==> src/rtl/spi_peripheral_if.sv <==
// ============================================================================
// Module   : spi_peripheral_if
// Purpose  : SPI pin bundle between an SPI controller (master) and the
//            register peripheral (slave).
// Revision : 1.0 - initial release
// ============================================================================
`default_nettype none

interface spi_peripheral_if;
    logic ncs;
    logic sclk;
    logic copi;
    logic cipo;

    modport master (output ncs, output sclk, output copi, input cipo);
    modport slave  (input ncs, input sclk, input copi, output cipo);
endinterface

`default_nettype wire

==> src/rtl/spi_peripheral.sv <==
// ============================================================================
// Module   : spi_peripheral
// Purpose  : Mode-0 SPI slave writing five 8-bit control registers from
//            16-bit frames; optional readback enabled by SPI_READBACK_EN.
// Revision : 1.0 - initial release
// ============================================================================
`default_nettype none

module spi_peripheral #(
    parameter int MAX_ADDR = 4
) (
    input  wire logic       clk,
    input  wire logic       rst_n,
    spi_peripheral_if.slave spi,
    output logic [7:0]      en_reg_out_7_0,
    output logic [7:0]      en_reg_out_15_8,
    output logic [7:0]      en_reg_pwm_7_0,
    output logic [7:0]      en_reg_pwm_15_8,
    output logic [7:0]      pwm_duty_cycle
);

    typedef enum logic [1:0] {
        ST_IDLE   = 2'd0,
        ST_SHIFT  = 2'd1,
        ST_COMMIT = 2'd2
    } state_t;

    localparam int         c_NUM_REGS  = 5;
    localparam logic [6:0] c_MAX_ADDR  = 7'(MAX_ADDR);
    localparam logic [6:0] c_LAST_REG  = 7'(c_NUM_REGS - 1);
    localparam logic [4:0] c_CNT_FULL  = 5'd16;
    localparam logic [4:0] c_CNT_SAT   = 5'd17;

    logic [2:0]  ncs_sync_q;
    logic [2:0]  sclk_sync_q;
    logic [1:0]  copi_sync_q;
    state_t      state_q, state_d;
    logic [15:0] shift_q, shift_d;
    logic [4:0]  count_q, count_d;
    logic [c_NUM_REGS-1:0][7:0] regs_q, regs_d;

    logic w_ncs_fall, w_ncs_rise, w_sclk_rise, w_sclk_fall, w_active;
    logic w_wr_ok;

    assign w_ncs_fall  = ~ncs_sync_q[1] &  ncs_sync_q[2];
    assign w_ncs_rise  =  ncs_sync_q[1] & ~ncs_sync_q[2];
    assign w_sclk_rise =  sclk_sync_q[1] & ~sclk_sync_q[2];
    assign w_sclk_fall = ~sclk_sync_q[1] &  sclk_sync_q[2];
    assign w_active    = ~ncs_sync_q[1];

    // A frame is valid only with exactly 16 bits, the write flag and an in-range address
    assign w_wr_ok = (count_q == c_CNT_FULL) && shift_q[15] &&
                     (shift_q[14:8] <= c_MAX_ADDR) && (shift_q[14:8] <= c_LAST_REG);

`ifdef SPI_READBACK_EN
    logic [7:0] rd_q, rd_d;
    logic       cipo_q, cipo_d;
    logic [6:0] w_rd_addr;
    logic [7:0] w_rd_data;

    // Address bits are complete on the 8th rising edge: six in the shifter plus the live copi bit
    assign w_rd_addr = {shift_q[5:0], copi_sync_q[1]};

    always_comb begin
        w_rd_data = 8'h00;
        for (int k = 0; k < c_NUM_REGS; k++) begin
            if ((w_rd_addr == 7'(k)) && (w_rd_addr <= c_MAX_ADDR)) begin
                w_rd_data = regs_q[k];
            end
        end
    end

    assign spi.cipo = cipo_q & ~spi.ncs;
`else
    assign spi.cipo = 1'b0;
`endif

    always_ff @(posedge clk or negedge rst_n) begin
        if (!rst_n) begin
            ncs_sync_q  <= 3'b000;
            sclk_sync_q <= 3'b000;
            copi_sync_q <= 2'b00;
            state_q     <= ST_IDLE;
            shift_q     <= 16'h0000;
            count_q     <= 5'd0;
            regs_q      <= '0;
`ifdef SPI_READBACK_EN
            rd_q        <= 8'h00;
            cipo_q      <= 1'b0;
`endif
        end else begin
            ncs_sync_q  <= {ncs_sync_q[1:0], spi.ncs};
            sclk_sync_q <= {sclk_sync_q[1:0], spi.sclk};
            copi_sync_q <= {copi_sync_q[0], spi.copi};
            state_q     <= state_d;
            shift_q     <= shift_d;
            count_q     <= count_d;
            regs_q      <= regs_d;
`ifdef SPI_READBACK_EN
            rd_q        <= rd_d;
            cipo_q      <= cipo_d;
`endif
        end
    end

    always_comb begin
        state_d = state_q;
        shift_d = shift_q;
        count_d = count_q;
        regs_d  = regs_q;
`ifdef SPI_READBACK_EN
        rd_d    = rd_q;
        cipo_d  = cipo_q;
`endif
        case (state_q)
            ST_IDLE: begin
                if (w_ncs_fall) begin
                    state_d = ST_SHIFT;
                    shift_d = 16'h0000;
                    count_d = 5'd0;
`ifdef SPI_READBACK_EN
                    rd_d    = 8'h00;
                    cipo_d  = 1'b0;
`endif
                end
            end
            ST_SHIFT: begin
                if (w_ncs_rise) begin
                    state_d = ST_COMMIT;
                end else if (w_sclk_rise && w_active) begin
                    shift_d = {shift_q[14:0], copi_sync_q[1]};
                    count_d = (count_q == c_CNT_SAT) ? c_CNT_SAT : count_q + 5'd1;
`ifdef SPI_READBACK_EN
                    if ((count_q == 5'd7) && !shift_q[6]) begin
                        rd_d = w_rd_data;
                    end
`endif
                end
`ifdef SPI_READBACK_EN
                else if (w_sclk_fall && w_active) begin
                    cipo_d = rd_q[7];
                    rd_d   = {rd_q[6:0], 1'b0};
                end
`endif
            end
            ST_COMMIT: begin
                if (w_wr_ok) begin
                    for (int k = 0; k < c_NUM_REGS; k++) begin
                        if (shift_q[14:8] == 7'(k)) begin
                            regs_d[k] = shift_q[7:0];
                        end
                    end
                end
`ifdef SPI_READBACK_EN
                rd_d   = 8'h00;
                cipo_d = 1'b0;
`endif
                // A new frame starting during commit begins from a cleared shifter
                if (w_ncs_fall) begin
                    state_d = ST_SHIFT;
                    shift_d = 16'h0000;
                    count_d = 5'd0;
                end else begin
                    state_d = ST_IDLE;
                end
            end
            default: begin
                state_d = ST_IDLE;
            end
        endcase
    end

    assign en_reg_out_7_0  = regs_q[0];
    assign en_reg_out_15_8 = regs_q[1];
    assign en_reg_pwm_7_0  = regs_q[2];
    assign en_reg_pwm_15_8 = regs_q[3];
    assign pwm_duty_cycle  = regs_q[4];

endmodule

`default_nettype wire

==> src/flat_wrapper.sv <==
// flat-port wrapper written by rule: the top's interface ports become plain ports
module spi_peripheral_flat 
#(
    parameter int MAX_ADDR = 4
)
  (clk, rst_n, en_reg_out_7_0, en_reg_out_15_8, en_reg_pwm_7_0, en_reg_pwm_15_8, pwm_duty_cycle, spi_ncs, spi_sclk, spi_copi, spi_cipo);
  spi_peripheral_if spi_i ();
  input  wire logic clk;
  input  wire logic rst_n;
  output logic [7:0] en_reg_out_7_0;
  output logic [7:0] en_reg_out_15_8;
  output logic [7:0] en_reg_pwm_7_0;
  output logic [7:0] en_reg_pwm_15_8;
  output logic [7:0] pwm_duty_cycle;
  input wire logic [$bits(spi_i.ncs)-1:0] spi_ncs;
  input wire logic [$bits(spi_i.sclk)-1:0] spi_sclk;
  input wire logic [$bits(spi_i.copi)-1:0] spi_copi;
  output wire logic [$bits(spi_i.cipo)-1:0] spi_cipo;
  assign spi_i.ncs = spi_ncs;
  assign spi_i.sclk = spi_sclk;
  assign spi_i.copi = spi_copi;
  assign spi_cipo = spi_i.cipo;
  spi_peripheral #(.MAX_ADDR(MAX_ADDR)) u_core (.clk(clk), .rst_n(rst_n), .spi(spi_i), .en_reg_out_7_0(en_reg_out_7_0), .en_reg_out_15_8(en_reg_out_15_8), .en_reg_pwm_7_0(en_reg_pwm_7_0), .en_reg_pwm_15_8(en_reg_pwm_15_8), .pwm_duty_cycle(pwm_duty_cycle));
endmodule
==> config.mk <==
export PLATFORM = ihp-sg13g2
export DESIGN_NAME = spi_peripheral_flat
export DESIGN_NICKNAME = d
export VERILOG_FILES = /design/src/rtl/spi_peripheral_if.sv /design/src/rtl/spi_peripheral.sv /design/src/flat_wrapper.sv
export SDC_FILE = /design/constraint.sdc
export NUM_CORES = 1
export LEC_CHECK = 0
export ABC_AREA = 1
export BUFFER_PORTS_ARGS = -buffer_cell sg13g2_buf_2
export CORE_MARGIN = 24
export CORE_UTILIZATION = 54
export DETAILED_ROUTE_END_ITERATION = 10
export PLACE_DENSITY = 0.84
export SLEW_MARGIN = 20
export SYNTH_ARGS = -nofsm -noshare
export SYNTH_HDL_FRONTEND = slang
export SYNTH_SLANG_ARGS = --single-unit
==> constraint.sdc <==
create_clock -name clk -period 2.3 [get_ports clk]
set_input_delay 0.115 -clock clk [delete_from_list [all_inputs] [get_ports clk]]
set_output_delay 0.115 -clock clk [all_outputs]
set_load 0.1 [all_outputs]
==> ihp-sg13g2_excerpts/config.mk <==
# Excerpt of ihp-sg13g2/config.mk
# A value set with ?= is a default, which the design's own settings replace.
export DONT_USE_CELLS += \
sg13g2_lgcp_1 \
sg13g2_sighold \
sg13g2_slgcp_1 \
sg13g2_dfrbp_2
export CORE_MARGIN ?= 17.5
export PLACE_DENSITY ?= 0.65
export MIN_ROUTING_LAYER    ?= Metal2
export MAX_ROUTING_LAYER    ?= Metal5
==> ihp-sg13g2_excerpts/tech.lef <==
# Excerpt of ihp-sg13g2/lef/sg13g2_tech.lef
LAYER Metal2
  TYPE ROUTING ;
  DIRECTION VERTICAL ;
  PITCH 0.48 ;
  WIDTH 0.20 ;
END Metal2
LAYER Metal3
  TYPE ROUTING ;
  DIRECTION HORIZONTAL ;
  PITCH 0.42 ;
  WIDTH 0.20 ;
END Metal3
LAYER Metal4
  TYPE ROUTING ;
  DIRECTION VERTICAL ;
  PITCH 0.48 ;
  WIDTH 0.20 ;
END Metal4
LAYER Metal5
  TYPE ROUTING ;
  DIRECTION HORIZONTAL ;
  PITCH 0.42 ;
  WIDTH 0.20 ;
END Metal5
# Excerpt of ihp-sg13g2/lef/sg13g2_stdcell.lef
SITE CoreSite
  CLASS CORE ;
  SIZE 0.48 BY 3.78 ;
END CoreSite
==> ihp-sg13g2_excerpts/setRC.tcl <==
# Excerpt of ihp-sg13g2/setRC.tcl
# kohm/um and pF/um, for estimates until the routed wires are extracted.
set_layer_rc -layer Metal2 -resistance 2.53519E-03 -capacitance 1.69121E-04
set_layer_rc -layer Metal3 -resistance 1.54329E-03 -capacitance 1.82832E-04
set_layer_rc -layer Metal4 -resistance 6.31424E-04 -capacitance 1.66454E-04
set_layer_rc -layer Metal5 -resistance 6.84051E-04 -capacitance 8.57431E-05
set_wire_rc -signal -resistance 2.07259E-03 -capacitance 1.73072E-04
set_wire_rc -clock -resistance 2.48603E-03 -capacitance 1.44812E-04
==> ihp-sg13g2_excerpts/cells.lib <==
/* An excerpt, not the whole library; the values are those that the flow read. It holds, for a
   selection of cell families, the type with the most instances after synthesis of the first run.
   Some cells of the worst setup path after synthesis of the first run are included. Some of that
   path's arcs have their delay table, in full. Of an arc's conditions, only those that set its
   delay on the path are kept. Everything else is left out. */
/* ihp-sg13g2/lib/sg13g2_stdcell_typ_1p20V_25C.lib */
library (sg13g2_stdcell_typ_1p20V_25C) {
  delay_model : table_lookup;
  capacitive_load_unit (1,pf);
  leakage_power_unit : "1pW";
  time_unit : "1ns";
  voltage_unit : "1V";
  nom_temperature : 25;
  nom_voltage : 1.2;
  operating_conditions (sg13g2_stdcell_typ_1p20V_25C) {
    process : 1;
    temperature : 25;
    voltage : 1.2;
  }
  lu_table_template (TIMING_DELAY_7x7ds1) {
    variable_1 : input_net_transition;
    variable_2 : total_output_net_capacitance;
  }
  cell (sg13g2_dfrbpq_1) {
    area : 48.9888;
    cell_leakage_power : 510.516;
    pin (Q) {
      direction : "output";
      function : "IQ";
    }
    pin (CLK) {
      direction : "input";
      capacitance : 0.00276968;
    }
    pin (D) {
      direction : "input";
      capacitance : 0.00141962;
    }
    pin (RESET_B) {
      direction : "input";
      capacitance : 0.00508666;
    }
    ff (IQ,IQN) {
      clear : "RESET_B'";
      clocked_on : "CLK";
      next_state : "D";
    }
  }
  cell (sg13g2_inv_1) {
    area : 5.4432;
    cell_leakage_power : 63.0032;
    pin (Y) {
      direction : "output";
      function : "!(A)";
    }
    pin (A) {
      direction : "input";
      capacitance : 0.00286745;
    }
  }
  cell (sg13g2_nand2_1) {
    area : 7.2576;
    cell_leakage_power : 81.2456;
    pin (Y) {
      direction : "output";
      function : "!(A*B)";
    }
    pin (A) {
      direction : "input";
      capacitance : 0.00288593;
    }
    pin (B) {
      direction : "input";
      capacitance : 0.00297812;
    }
  }
  cell (sg13g2_nor2_2) {
    area : 10.8864;
    pin (Y) {
      direction : "output";
      function : "!(A+B)";
      timing () {
        related_pin : "B";
        timing_sense : negative_unate;
        timing_type : combinational;
        cell_rise (TIMING_DELAY_7x7ds1) {
          index_1 ("0.0186, 0.0966, 0.174, 0.3294, 0.6408, 1.263, 2.5074");
          index_2 ("0.001, 0.0234, 0.039, 0.0648, 0.108, 0.18, 0.3");
          values ( \
            "0.0310609, 0.0993172, 0.144975, 0.219761, 0.344584, 0.552478, 0.899323", \
            "0.0515849, 0.133242, 0.179925, 0.255235, 0.380412, 0.588677, 0.935714", \
            "0.062146, 0.161613, 0.212425, 0.289809, 0.415365, 0.623506, 0.970105", \
            "0.0767924, 0.204997, 0.266687, 0.354271, 0.486423, 0.696637, 1.04305", \
            "0.0960221, 0.26652, 0.346924, 0.456857, 0.612191, 0.839146, 1.19266", \
            "0.121341, 0.34647, 0.454533, 0.599503, 0.797765, 1.07213, 1.46405", \
            "0.153764, 0.45101, 0.594452, 0.790402, 1.05603, 1.41106, 1.90204" \
          );
        }
      }
    }
    pin (A) {
      direction : "input";
      capacitance : 0.00580332;
    }
    pin (B) {
      direction : "input";
      capacitance : 0.00560432;
    }
  }
  cell (sg13g2_o21ai_1) {
    area : 9.072;
    cell_leakage_power : 126.64;
    pin (Y) {
      direction : "output";
      function : "!((A1+A2)*B1)";
      timing () {
        related_pin : "B1";
        timing_sense : negative_unate;
        timing_type : combinational;
        when : "(!A1 * A2)";
        cell_fall (TIMING_DELAY_7x7ds1) {
          index_1 ("0.0186, 0.0966, 0.174, 0.3294, 0.6408, 1.263, 2.5074");
          index_2 ("0.001, 0.0234, 0.039, 0.0648, 0.108, 0.18, 0.3");
          values ( \
            "0.0305325, 0.125421, 0.189685, 0.295857, 0.473533, 0.769475, 1.2627", \
            "0.0513187, 0.164905, 0.230136, 0.336448, 0.514298, 0.81075, 1.30396", \
            "0.0623565, 0.198658, 0.268314, 0.376429, 0.554242, 0.850408, 1.34397", \
            "0.0764785, 0.250706, 0.332275, 0.450627, 0.633447, 0.929889, 1.42266", \
            "0.0946925, 0.325776, 0.429484, 0.57201, 0.778373, 1.08925, 1.58432", \
            "0.116567, 0.429012, 0.565673, 0.750947, 1.00547, 1.36629, 1.89842", \
            "0.139551, 0.558188, 0.747135, 0.995308, 1.33004, 1.78661, 2.42144" \
          );
        }
      }
    }
    pin (A1) {
      direction : "input";
      capacitance : 0.00337155;
    }
    pin (A2) {
      direction : "input";
      capacitance : 0.0033406;
    }
    pin (B1) {
      direction : "input";
      capacitance : 0.00320963;
    }
  }
}
# The excerpt's cells in the synthesized netlist of the first run
[synth_cells_by_type] cell="dfrbpq_1" n=71 total_area_um2=3478.2
[synth_cells_by_type] cell="nand2_1" n=56 total_area_um2=406.4
[synth_cells_by_type] cell="o21ai_1" n=50 total_area_um2=453.6
[synth_cells_by_type] cell="inv_1" n=21 total_area_um2=114.3
[synth_cells_by_type] cell="nor2_2" n=4 total_area_um2=43.5
[synth_cells_by_type] cell="other types (16)" n=76 total_area_um2=760.2
[synth_cells_by_type] cell="all cells" n=278 total_area_um2=5256.3

# Slew, load and delay along the worst setup path after synthesis of the first run
# No wires, ideal clock.
[synth_path_start] kind="register to register" launch_clock_arrival_ns=0.0000
[synth_path_arcs] cell="dfrbpq_1" pins="CLK -> Q" edges="rise -> rise" input_slew_ns=0.0000 fanout=3 output_load_pF=0.0145 arc_delay_ns=0.1867
[synth_path_arcs] cell="inv_2" pins="A -> Y" edges="rise -> fall" input_slew_ns=0.0691 fanout=1 output_load_pF=0.0055 arc_delay_ns=0.0354
[synth_path_arcs] cell="nor2_2" pins="B -> Y" edges="fall -> rise" input_slew_ns=0.0234 fanout=2 output_load_pF=0.0087 arc_delay_ns=0.0560
[synth_path_arcs] cell="inv_2" pins="A -> Y" edges="rise -> fall" input_slew_ns=0.0556 fanout=2 output_load_pF=0.0088 arc_delay_ns=0.0369
[synth_path_arcs] cell="nor3_2" pins="B -> Y" edges="fall -> rise" input_slew_ns=0.0259 fanout=3 output_load_pF=0.0206 arc_delay_ns=0.1548
[synth_path_arcs] cell="buf_8" pins="A -> X" edges="rise -> rise" input_slew_ns=0.1647 fanout=10 output_load_pF=0.0321 arc_delay_ns=0.1280
[synth_path_arcs] cell="nand2_2" pins="B -> Y" edges="rise -> fall" input_slew_ns=0.0360 fanout=7 output_load_pF=0.0255 arc_delay_ns=0.0937
[synth_path_arcs] cell="buf_8" pins="A -> X" edges="fall -> fall" input_slew_ns=0.0938 fanout=10 output_load_pF=0.0309 arc_delay_ns=0.1096
[synth_path_arcs] cell="nand2_1" pins="A -> Y" edges="fall -> rise" input_slew_ns=0.0295 fanout=1 output_load_pF=0.0033 arc_delay_ns=0.0326
[synth_path_arcs] cell="o21ai_1" pins="B1 -> Y" edges="rise -> fall" input_slew_ns=0.0764 fanout=1 output_load_pF=0.0014 arc_delay_ns=0.0480
[synth_capture] arrival_time_ns=0.8816 required_ns=2.1766 path_slack_ns=1.2951

==> flow_summary.toml, run 1 <==
[run_status]
status = "finished, violations left"
violations = "max-fanout violations"

[pwr]
internal_power_w = 0.00233
p_sw_share_pct = 17.6
p_seq_share_pct = 62.9
peakVddDrop_mv = 5.58
p_leak_nw = 237
switchingPower_w = 0.000497
combPwrFrac_pct = 6.3
power.share.clock_pct = 30.8
p_per_area_nw_per_um2 = 455

[sta]
max_freq_ghz = 0.692
hold_viol_final = 0
final.setup.tns_ns = 0
drv_slew = 0
worstMarginPinSlew_ns = 0.295
maxSlewHeadroom_pct = 88.2
drv_fanout = 1
finalCritPeriodShare_pct = 62.9
rsz0062_at_grt = "false"
setup_viol = 0
whs_ns = 0.0209
clock_skew_ns = 0.00337
period_needed_ns = 1.45

[clocking]
clock-root-buffer = "buf_4"
h-tree-depth = 4
clk_pin_slew_ns = 0.03
cts.sinks = 71
cts_tree = "done"
cts_inserted_buffers = 17
postCtsSetupRepairBufs = 0
post_cts_resized = 0
clkLatencyLatePin_ns = 0.34
clk_path_buf_depth = 2
postCtsHoldBufs = 3

[drt]
routed_via_density = 5.85
totalWireLength_mm = 9.07
vias = 2141
wire_per_inst_um = 24.8
drt_iter0_drc = 101
drc = 0
ant_nets = 0
firstDrtPassIters = 4

[grt]
gr-usage-all-layers_pct = 6.13
overflow = 0
grt_max_degree = 17
grt_pass1_wl_mm = 14.2
antenna_found_initial = 0
grt_pass1_vias = 2152

[run]
maxCapViolCount = 0

[synthesis]
yosysWarnings = 1
synthTopCellsByCount = "dfrbpq_1 (71), nand2_1 (56), o21ai_1 (50), nand3_1 (22), inv_1 (21)"
synthFlopType = "dfrbpq_1"
syn_area_per_cell_sq_um = 18.9
ys_seq_area_share_pct = 66.2
yosysMostFrequentCell = "dfrbpq_1"
syn-num-nets = 283
syn-cell-area_sq_um = 5260
ys_ff_latch = 71
synth_top_area_share_pct = 66.2
synth_cell_type_count = 21
synth_area_leaders = "dfrbpq_1 (66%), o21ai_1 (8.6%), nand2_1 (7.7%)"
syn_inst = 278
synth_top_cell_by_area = "dfrbpq_1"

[floorplanning]
die_area_sq_um = 21500
coreArea_sq_um = 9300
initial_utilization_pct = 56.5
dieHeight_um = 147
nWellTaps = 0
dieWidth_um = 147
row_count = 25
io_pins = 46

[worst_setup_path]
arrival_ns = 1.65
required_ns = 2.51
critPathKind = "flip-flop to flip-flop"
cp_max_fo = 8
cp-end-kind = "flip-flop"
r2r_slack_ns = 0.85
start_kind = "flip-flop"

[placement]
placed_cells = 337
gp_congestion = 0.495
dp_hpwl_mm = 6.83
port_buffers = 44

[hold_path]
hp-class = "input pin to asynchronous set/reset pin"

[final_layout]
layout-drive-gt1-share_pct = 21.0
syn_to_final_growth_pct = 18.1
num-nets-final = 364
stdcell_count = 366
n_fill_cell = 418
n_antenna_cell = 0
multi_input_area_sq_um = 1480
seq_area_sq_um = 3480
through the flow:
stage                     setup WS, ns  area, sq um  total power (W)  util (%)
final                            0.854         6210          0.00282      66.7
after global routing             0.704         6210          0.00292      66.7
after CTS                        0.868         6210          0.00283      66.7
after detailed placement         0.890         5720          0.00197      61.5
after global placement           0.970         5720          0.00196      61.5
after floorplan                   1.30         5260          0.00190         -
layout by cell type, fill, tap and decap left out:
master         synthesis  routed
dfrbpq_1              71      71
nand2_1               56      56
o21ai_1               50      50
buf_2                  9      44
inv_1                 21      30
buf_1                  3      29
nand3_1               22      22
buf_8                  2      16
nand4_1                8       8
nand2_2                6       6
nor2_1                 5       5
a21oi_1                5       5
nor2_2                 4       4
nor3_1                 4       4
inv_2                  3       3
nor3_2                 3       3
dlygate4sd3_1          0       3
nand3b_1               2       2
xnor2_1                1       1
a21o_1                 1       1
and2_1                 1       1
tielo                  1       1
buf_4                  0       1
power groups by stage:
stage,clock [W],sequential [W],combinational (W)
2_1_floorplan,0,0.00178,0.000120
3_3_place_gp,0,0.00179,0.000169
3_5_place_dp,0,0.00179,0.000175
4_1_cts,0.000879,0.00178,0.000178
5_1_grt,0.000934,0.00178,0.000203
6_report,0.000869,0.00178,0.000179
sequential cells by signal, summed over array words and instances, names as in the netlist, 3 cells and up:
signal	cells
u_core.en_reg_pwm_15_8	8
u_core.shift_q	16
u_core.en_reg_pwm_7_0	8
u_core.sclk_sync_q	3
u_core.ncs_sync_q	3
u_core.pwm_duty_cycle	8
u_core.en_reg_out_15_8	8
u_core.en_reg_out_7_0	8
u_core.count_q	5
layer usage:
layer	wire length [um]	GRT usage [%]	up-vias	part of all wire, %
Metal3	3780	9.31	63	42
Metal1	-	-	1144	-
Metal5	2	0	-	0.022
Metal4	341	0.149	2	3.8
Metal2	4950	15.8	932	55
critical path, stage by stage, from the launching register on:
cell and delay, ns:
dfrbpq_1 0.18, inv_2 0.05, nor2_1 0.19, nand2_1 0.15, nand2_1 0.14, buf_1 0.16, buf_1 0.14, buf_1 0.17
nand3_1 0.10, o21ai_1 0.05
area by class of cell:
type	instances	area share, %
clock buffers	17	6.32
tie cells	1	0.117
multi-input cells	168	23.9
flip-flops and latches	71	56.1
repair buffers	76	10.6
clock inverters	9	0.789
inverters	24	2.19
logic make-up after synthesis:
group	share of synthesized area [%]
and+or+nand+nor	18.2
AOI/OAI and AO/OA	9.73
buffers and inverters	5.45
DFF	66.2
xor gates and xnor gates	0.276
other	0.138
path summary, 6_finish.rpt:
kind	end	startpoint	cells past startpoint
worst max-delay path	u_core.shift_q[5]$_DFFE_PN0P_	u_core.state_q[0]$_DFFE_PN0P_	9
min in group clk	u_core.sclk_sync_q[1]$_DFF_PN0_	u_core.sclk_sync_q[0]$_DFF_PN0_	0
worst max register to register	u_core.shift_q[5]$_DFFE_PN0P_	u_core.state_q[0]$_DFFE_PN0P_	9
worst min register to register	u_core.sclk_sync_q[1]$_DFF_PN0_	u_core.sclk_sync_q[0]$_DFF_PN0_	0
max in group asynchronous	u_core.ncs_sync_q[2]$_DFF_PN0_	rst_n	4
worst min-delay path	u_core.en_reg_out_7_0[5]$_DFFE_PN0P_	rst_n	1
(Power assumes the default switching activity.)
==> run 2: changes to the inputs <==
CORE_UTILIZATION = 50   (was 54)
PLACE_DENSITY = 0.82   (was 0.84)
clock period = 1.2 ns   (was 2.3 ns; I/O delays follow)
==> run 2 against run 1 <==
Against the previous run:
- the run still ends with max-fanout violations unresolved
- worst hold slack improved by 0.17 ns
- setup slack got worse by 0.78 ns
- cell area rose by 1.7%
- cell count rose by 1.6%
- total power rose by 93%
- critical path depth fell by 1
- utilization fell by 3.9 points
- global-route usage fell by 0.21 points
- highest routed layer is now Metal4
==> flow_summary.toml, run 2 (same netlist as run 1, synthesis figures left out) <==
[run_status]
status = "finished, violations left"
violations = "max-fanout violations"

[grt]
gr-usage-all-layers_pct = 5.92
grt_max_degree = 17
overflow = 0
antenna_found_initial = 0
grt_pass1_vias = 2216
grt_pass1_wl_mm = 14.5

[pwr]
p_per_area_nw_per_um2 = 863
p_leak_nw = 272
peakVddDrop_mv = 11.6
finalPower_w = 0.00544

[sta]
worst_slack_ns = 0.0740
maxSlewHeadroom_pct = 90.4
worstMarginPinSlew_ns = 0.242
drv_fanout = 1
drv_slew = 0
whs_ns = 0.188
hold_viol_final = 0
setup_viol = 0
max_freq_ghz = 0.888
clock_skew_ns = 0.00771
finalCritPeriodShare_pct = 93.8
rsz0062_at_grt = "true"
period_needed_ns = 1.13
final.setup.tns_ns = 0

[final_layout]
syn_to_final_growth_pct = 20.0
seq_area_sq_um = 3480
num-nets-final = 370
top_register = "u_core.shift_q"
n_fill_cell = 504
largest_reg_flops = 16
stdcell_area_sq_um = 6310
layout_common_cells = "dfrbpq_1 (71), nand2_1 (55), buf_2 (53)"
layout-drive-gt1-share_pct = 24.2
multi_input_area_sq_um = 1490
n_antenna_cell = 0
layout_commonest_cell = "dfrbpq_1"

[floorplanning]
die_area_sq_um = 22700
io_pins = 46
coreArea_sq_um = 10000
dieWidth_um = 151
row_count = 26
nWellTaps = 0
initial_utilization_pct = 52.3
dieHeight_um = 151

[placement]
place_area_sq_um = 5780
gp_congestion = 0.476
port_buffers = 44
dp_slack_ns = 0.0809
dp_hpwl_mm = 6.99

[drt]
drc = 0
drt_iter0_drc = 123
routed_via_density = 5.91
totalWireLength_mm = 9.43
ant_nets = 0
vias = 2197
firstDrtPassIters = 4
wire_per_inst_um = 25.3

[worst_setup_path]
arrival_ns = 1.34
critPathKind = "flip-flop to flip-flop"
r2r_start = "u_core.count_q[3]$_DFFE_PN0P_"
cp_max_fo = 8
critPathLaunch = "u_core.count_q[3]$_DFFE_PN0P_"
cp-end-kind = "flip-flop"
start_kind = "flip-flop"
required_ns = 1.41

[clocking]
cts_tree = "done"
cts.sinks = 71
clk_path_buf_depth = 2
clock-root-buffer = "buf_4"
clkLatencyLatePin_ns = 0.34
clk_pin_slew_ns = 0.03
h-tree-depth = 4
cts_inserted_buffers = 17

[hold_path]
min_from = "spi_sclk"
hp-class = "input pin to flip-flop"

[run]
maxCapViolCount = 0
==> run 2: cell types whose count changed in the layout (fill, tap and decap cells not counted) <==
cell / before / now
buf_8: 16 / 17
nand2_1: 56 / 55
nand2_2: 6 / 7
buf_4: 1 / 3
dlygate4sd3_1: 3 / 4
buf_2: 44 / 53
buf_1: 29 / 22
==> run 2: through the flow <==
step	cells	util [%]
after floorplan	278	-
after global placement	340	57.5
after detailed placement	340	57.5
after CTS	370	62.5
after global routing	372	62.8
final	372	62.8
==> run 2: cell type report <==
type / instances / share of cell area, %
clock buffers: 17 / 6.21
tie cells: 1 / 0.115
flip-flops and latches: 71 / 55.1
repair buffers: 82 / 12.0
multi-input cells: 168 / 23.6
inverters: 24 / 2.16
clock inverters: 9 / 0.777
==> run 2: worst max-delay path, cell delays in order, from the launching register on <==
cell and delay, ns:
dfrbpq_1 0.20, nor2_2 0.09, nand2_2 0.07, nor3_2 0.14, buf_2 0.13, nand2_2 0.13
buf_4 0.14, nand2_1 0.05, o21ai_1 0.05
==> run 2: final timing paths <==
kind	to	slack (ns)	cells after the start
max in group asynchronous	u_core.shift_q[10]$_DFFE_PN0P_	0.46	4
hold reg to reg	u_core.ncs_sync_q[1]$_DFF_PN0_	0.19	0
setup reg to reg	u_core.en_reg_pwm_7_0[3]$_DFFE_PN0P_	0.07	8
setup / recovery	u_core.en_reg_pwm_7_0[3]$_DFFE_PN0P_	0.07	8
hold / removal	u_core.sclk_sync_q[0]$_DFF_PN0_	0.19	2
min in group asynchronous	u_core.en_reg_out_7_0[1]$_DFFE_PN0P_	0.34	2
==> run 2: where the power goes <==
part | switching [W] | internal, W
sequential | 0.0000566 | 0.00335
combinational | 0.000275 | 0.000110
clock | 0.000629 | 0.00103
total | 0.000960 | 0.00448
==> run 2: repair_timing <==
action                     4_1_cts  5_1_grt
setup buffers                    0        2
gates resized for setup          0        3
hold endpoints to repair         5        0
setup endpoints to repair        0       28
hold buffers                     4        0
==> run 2: metal layers <==
| layer | global-route usage (%) | up-vias | wire [um] |
|---|---|---|---|
| Metal3 | 9.49 | 36 | 4100 |
| Metal2 | 14.7 | 1004 | 5160 |
| Metal5 | 0 | - | 0 |
| Metal4 | 0.0618 | 0 | 161 |
| Metal1 | - | 1157 | - |
==> run 3: changes to the inputs <==
ABC_AREA = unset   (was 1)
CTS_CLUSTER_DIAMETER = 80   (was unset)
==> run 3 against run 2 <==
Against the previous run:
- the flow finishes with violations (max-fanout violations, negative setup slack)
- sequential power fell by 3%
- routed wire length fell by 9.8%
- synthesized area fell by 0.38%
- register-to-register slack got worse by 0.09 ns
- critical endpoint is now u_core.en_reg_out_7_0[6]$_DFFE_PN0P_
- sequential share of layout area fell by 1.4 points
- via count fell by 18%
- die area fell by 0.26%
- clock power rose by 4%
- setup slack got worse by 0.087 ns
- global-route usage fell by 0.34 points
- first-iteration DRC count fell by 41%
- fmax fell by 7.2%
==> flow_summary.toml, run 3 <==
[synthesis]
ys_seq_area_share_pct = 66.4
syn-num-nets = 209
yosysMostFrequentCell = "dfrbpq_1"
synth_top_cell_by_area = "dfrbpq_1"
syn_area_per_cell_sq_um = 25.7
synthTopCellsByCount = "dfrbpq_1 (71), mux2_1 (56), and2_1 (13), inv_1 (7)"
synth_top_area_share_pct = 66.4
synthFlopType = "dfrbpq_1"
synth_cell_type_count = 28
syn_inst = 204
ys_ff_latch = 71
yosysWarnings = 1
synth_area_leaders = "dfrbpq_1 (66%), mux2_1 (19%), and2_1 (2.3%)"
syn-cell-area_sq_um = 5240

[drt]
totalWireLength_mm = 8.51
drc = 0
firstDrtPassIters = 4
vias = 1791
routed_via_density = 5.74
wire_per_inst_um = 27.3
ant_nets = 0
drt_iter0_drc = 72

[placement]
gp_congestion = 0.486
place_area_sq_um = 5850
dp_slack_ns = -0.0522
port_buffers = 44
dp_hpwl_mm = 6.20

[worst_setup_path]
arrival_ns = 1.43
critPathLaunch = "u_core.shift_q[13]$_DFFE_PN0P_"
rr_endpoint = "u_core.en_reg_out_7_0[6]$_DFFE_PN0P_"
rr_worst_depth = 6
cp-end-kind = "flip-flop"
endpoint = "u_core.en_reg_out_7_0[6]$_DFFE_PN0P_"
cp_max_fo = 3
r2r_start = "u_core.shift_q[13]$_DFFE_PN0P_"
start_kind = "flip-flop"
r2r_slack_ns = -0.01
critPathKind = "flip-flop to flip-flop"
required_ns = 1.41

[clocking]
clkLatencyLatePin_ns = 0.33
cts.sinks = 71
cts_tree = "done"
cts_inserted_buffers = 17
clock-root-buffer = "buf_4"
clk_path_buf_depth = 2
h-tree-depth = 4
clk_pin_slew_ns = 0.03

[grt]
overflow = 0
grt_pass1_wl_mm = 13.5
antenna_found_initial = 0
grt_max_degree = 17
gr-usage-all-layers_pct = 5.57
grt_pass1_vias = 1982

[floorplanning]
nWellTaps = 0
die_area_sq_um = 22600
io_pins = 46
dieHeight_um = 150
initial_utilization_pct = 52.1
row_count = 26
coreArea_sq_um = 10000
dieWidth_um = 150

[final_layout]
n_antenna_cell = 0
layout_commonest_cell = "dfrbpq_1"
num-nets-final = 304
syn_to_final_growth_pct = 24.0
stdcell_area_sq_um = 6490
layout-drive-gt1-share_pct = 26.9
final_util_pct = 64.6
top_register = "u_core.shift_q"
largest_reg_flops = 16
layout_common_cells = "dfrbpq_1 (65), mux2_1 (56), buf_2 (46)"

[sta]
rsz0062_at_grt = "true"
finalCritPeriodShare_pct = 101
worst_slack_ns = -0.0132
drv_slew = 0
hold_viol_final = 0
setup_viol = 4
whs_ns = 0.188
period_needed_ns = 1.21
clock_skew_ns = 0.00447
max_freq_ghz = 0.824
worstMarginPinSlew_ns = 0.348
maxSlewHeadroom_pct = 86.1
drv_fanout = 1

[pwr]
switchingPower_w = 0.000812
p_leak_nw = 275
p_seq_share_pct = 62.8
p_sw_share_pct = 15.4
finalPower_w = 0.00527
p_per_area_nw_per_um2 = 812
peakVddDrop_mv = 6.32
combPwrFrac_pct = 4.7
power.share.clock_pct = 32.6
internal_power_w = 0.00446

[run_status]
status = "finished, violations left"
violations = "max-fanout violations, negative setup slack"

[hold_path]
holdPathStages = 2
hp-class = "input pin to flip-flop"

[run]
maxCapViolCount = 0
==> run 3: critical path: stages, from the launching register on <==
cell and delay [ns]:
dfrbpq_2 0.19, nor4_2 0.17, nand3_1 0.13, buf_4 0.12, nor4_2 0.19, buf_2 0.14
mux2_1 0.16
==> run 3: worst min-delay path by stage <==
stage               slack, ns                              end     start
floorplan                0.09  u_core.copi_sync_q[0]$_DFF_PN0_  spi_copi
global placement         0.15   u_core.ncs_sync_q[0]$_DFF_PN0_   spi_ncs
detailed placement       0.15   u_core.ncs_sync_q[0]$_DFF_PN0_   spi_ncs
CTS                      0.17   u_core.ncs_sync_q[0]$_DFF_PN0_   spi_ncs
global route             0.16   u_core.ncs_sync_q[0]$_DFF_PN0_   spi_ncs
finish                   0.19   u_core.ncs_sync_q[0]$_DFF_PN0_   spi_ncs
==> run 3: cell families (layout without fill, tap and decap cells) <==
group                  Yosys count  in the layout  synth area share, %
AND/OR/NAND/NOR                 51             51                 10.1
flip-flops                      71             71                 66.4
AO/OA/AOI/OAI                   10             10                 1.84
multiplexers                    57             57                 19.8
other                            1              1                0.139
buffers and inverters           14            122                 1.73
==> run 3: final cells by class <==
| type | count | area [sq um] |
|---|---|---|
| repair buffers | 83 | 809 |
| multi-input cells | 118 | 1670 |
| clock buffers | 23 | 435 |
| inverters | 7 | 38.1 |
| flip-flops and latches | 71 | 3490 |
| fillers | 444 | 3550 |
| tie cells | 1 | 7.26 |
| clock inverters | 9 | 49.0 |
==> run 3: timing repair <==
action,in CTS,in global routing
pin swaps,4,5
hold buffers,4,0
setup endpoints to repair,24,40
cloned,0,0
endpoints found under the hold margin,5,0
setup buffers,4,3
gates resized for setup,2,7
==> run 3: routing by layer <==
| layer | up-vias | GRT usage [%] | wire, um |
|---|---|---|---|
| Metal5 | - | 0 | 4 |
| Metal4 | 4 | 0.434 | 124 |
| Metal3 | 14 | 8.71 | 3770 |
| Metal2 | 795 | 13.8 | 4610 |
| Metal1 | 978 | - | - |
==> run 3: per-stage QoR <==
step / TNS (ns) / std cells
after floorplan: -0.308 / 204
after global placement: 0 / 269
after detailed placement: -0.229 / 269
after CTS: 0 / 309
after global routing: -0.957 / 312
final: -0.0359 / 312
==> run 3: power by group through the flow <==
stage | sequential [W] | combinational [W] | clock [W]
6_report | 0.00331 | 0.000247 | 0.00172
5_1_grt | 0.00332 | 0.000270 | 0.00187
4_1_cts | 0.00331 | 0.000245 | 0.00175
3_5_place_dp | 0.00334 | 0.000228 | 0
3_3_place_gp | 0.00334 | 0.000224 | 0
2_1_floorplan | 0.00334 | 0.000133 | 0
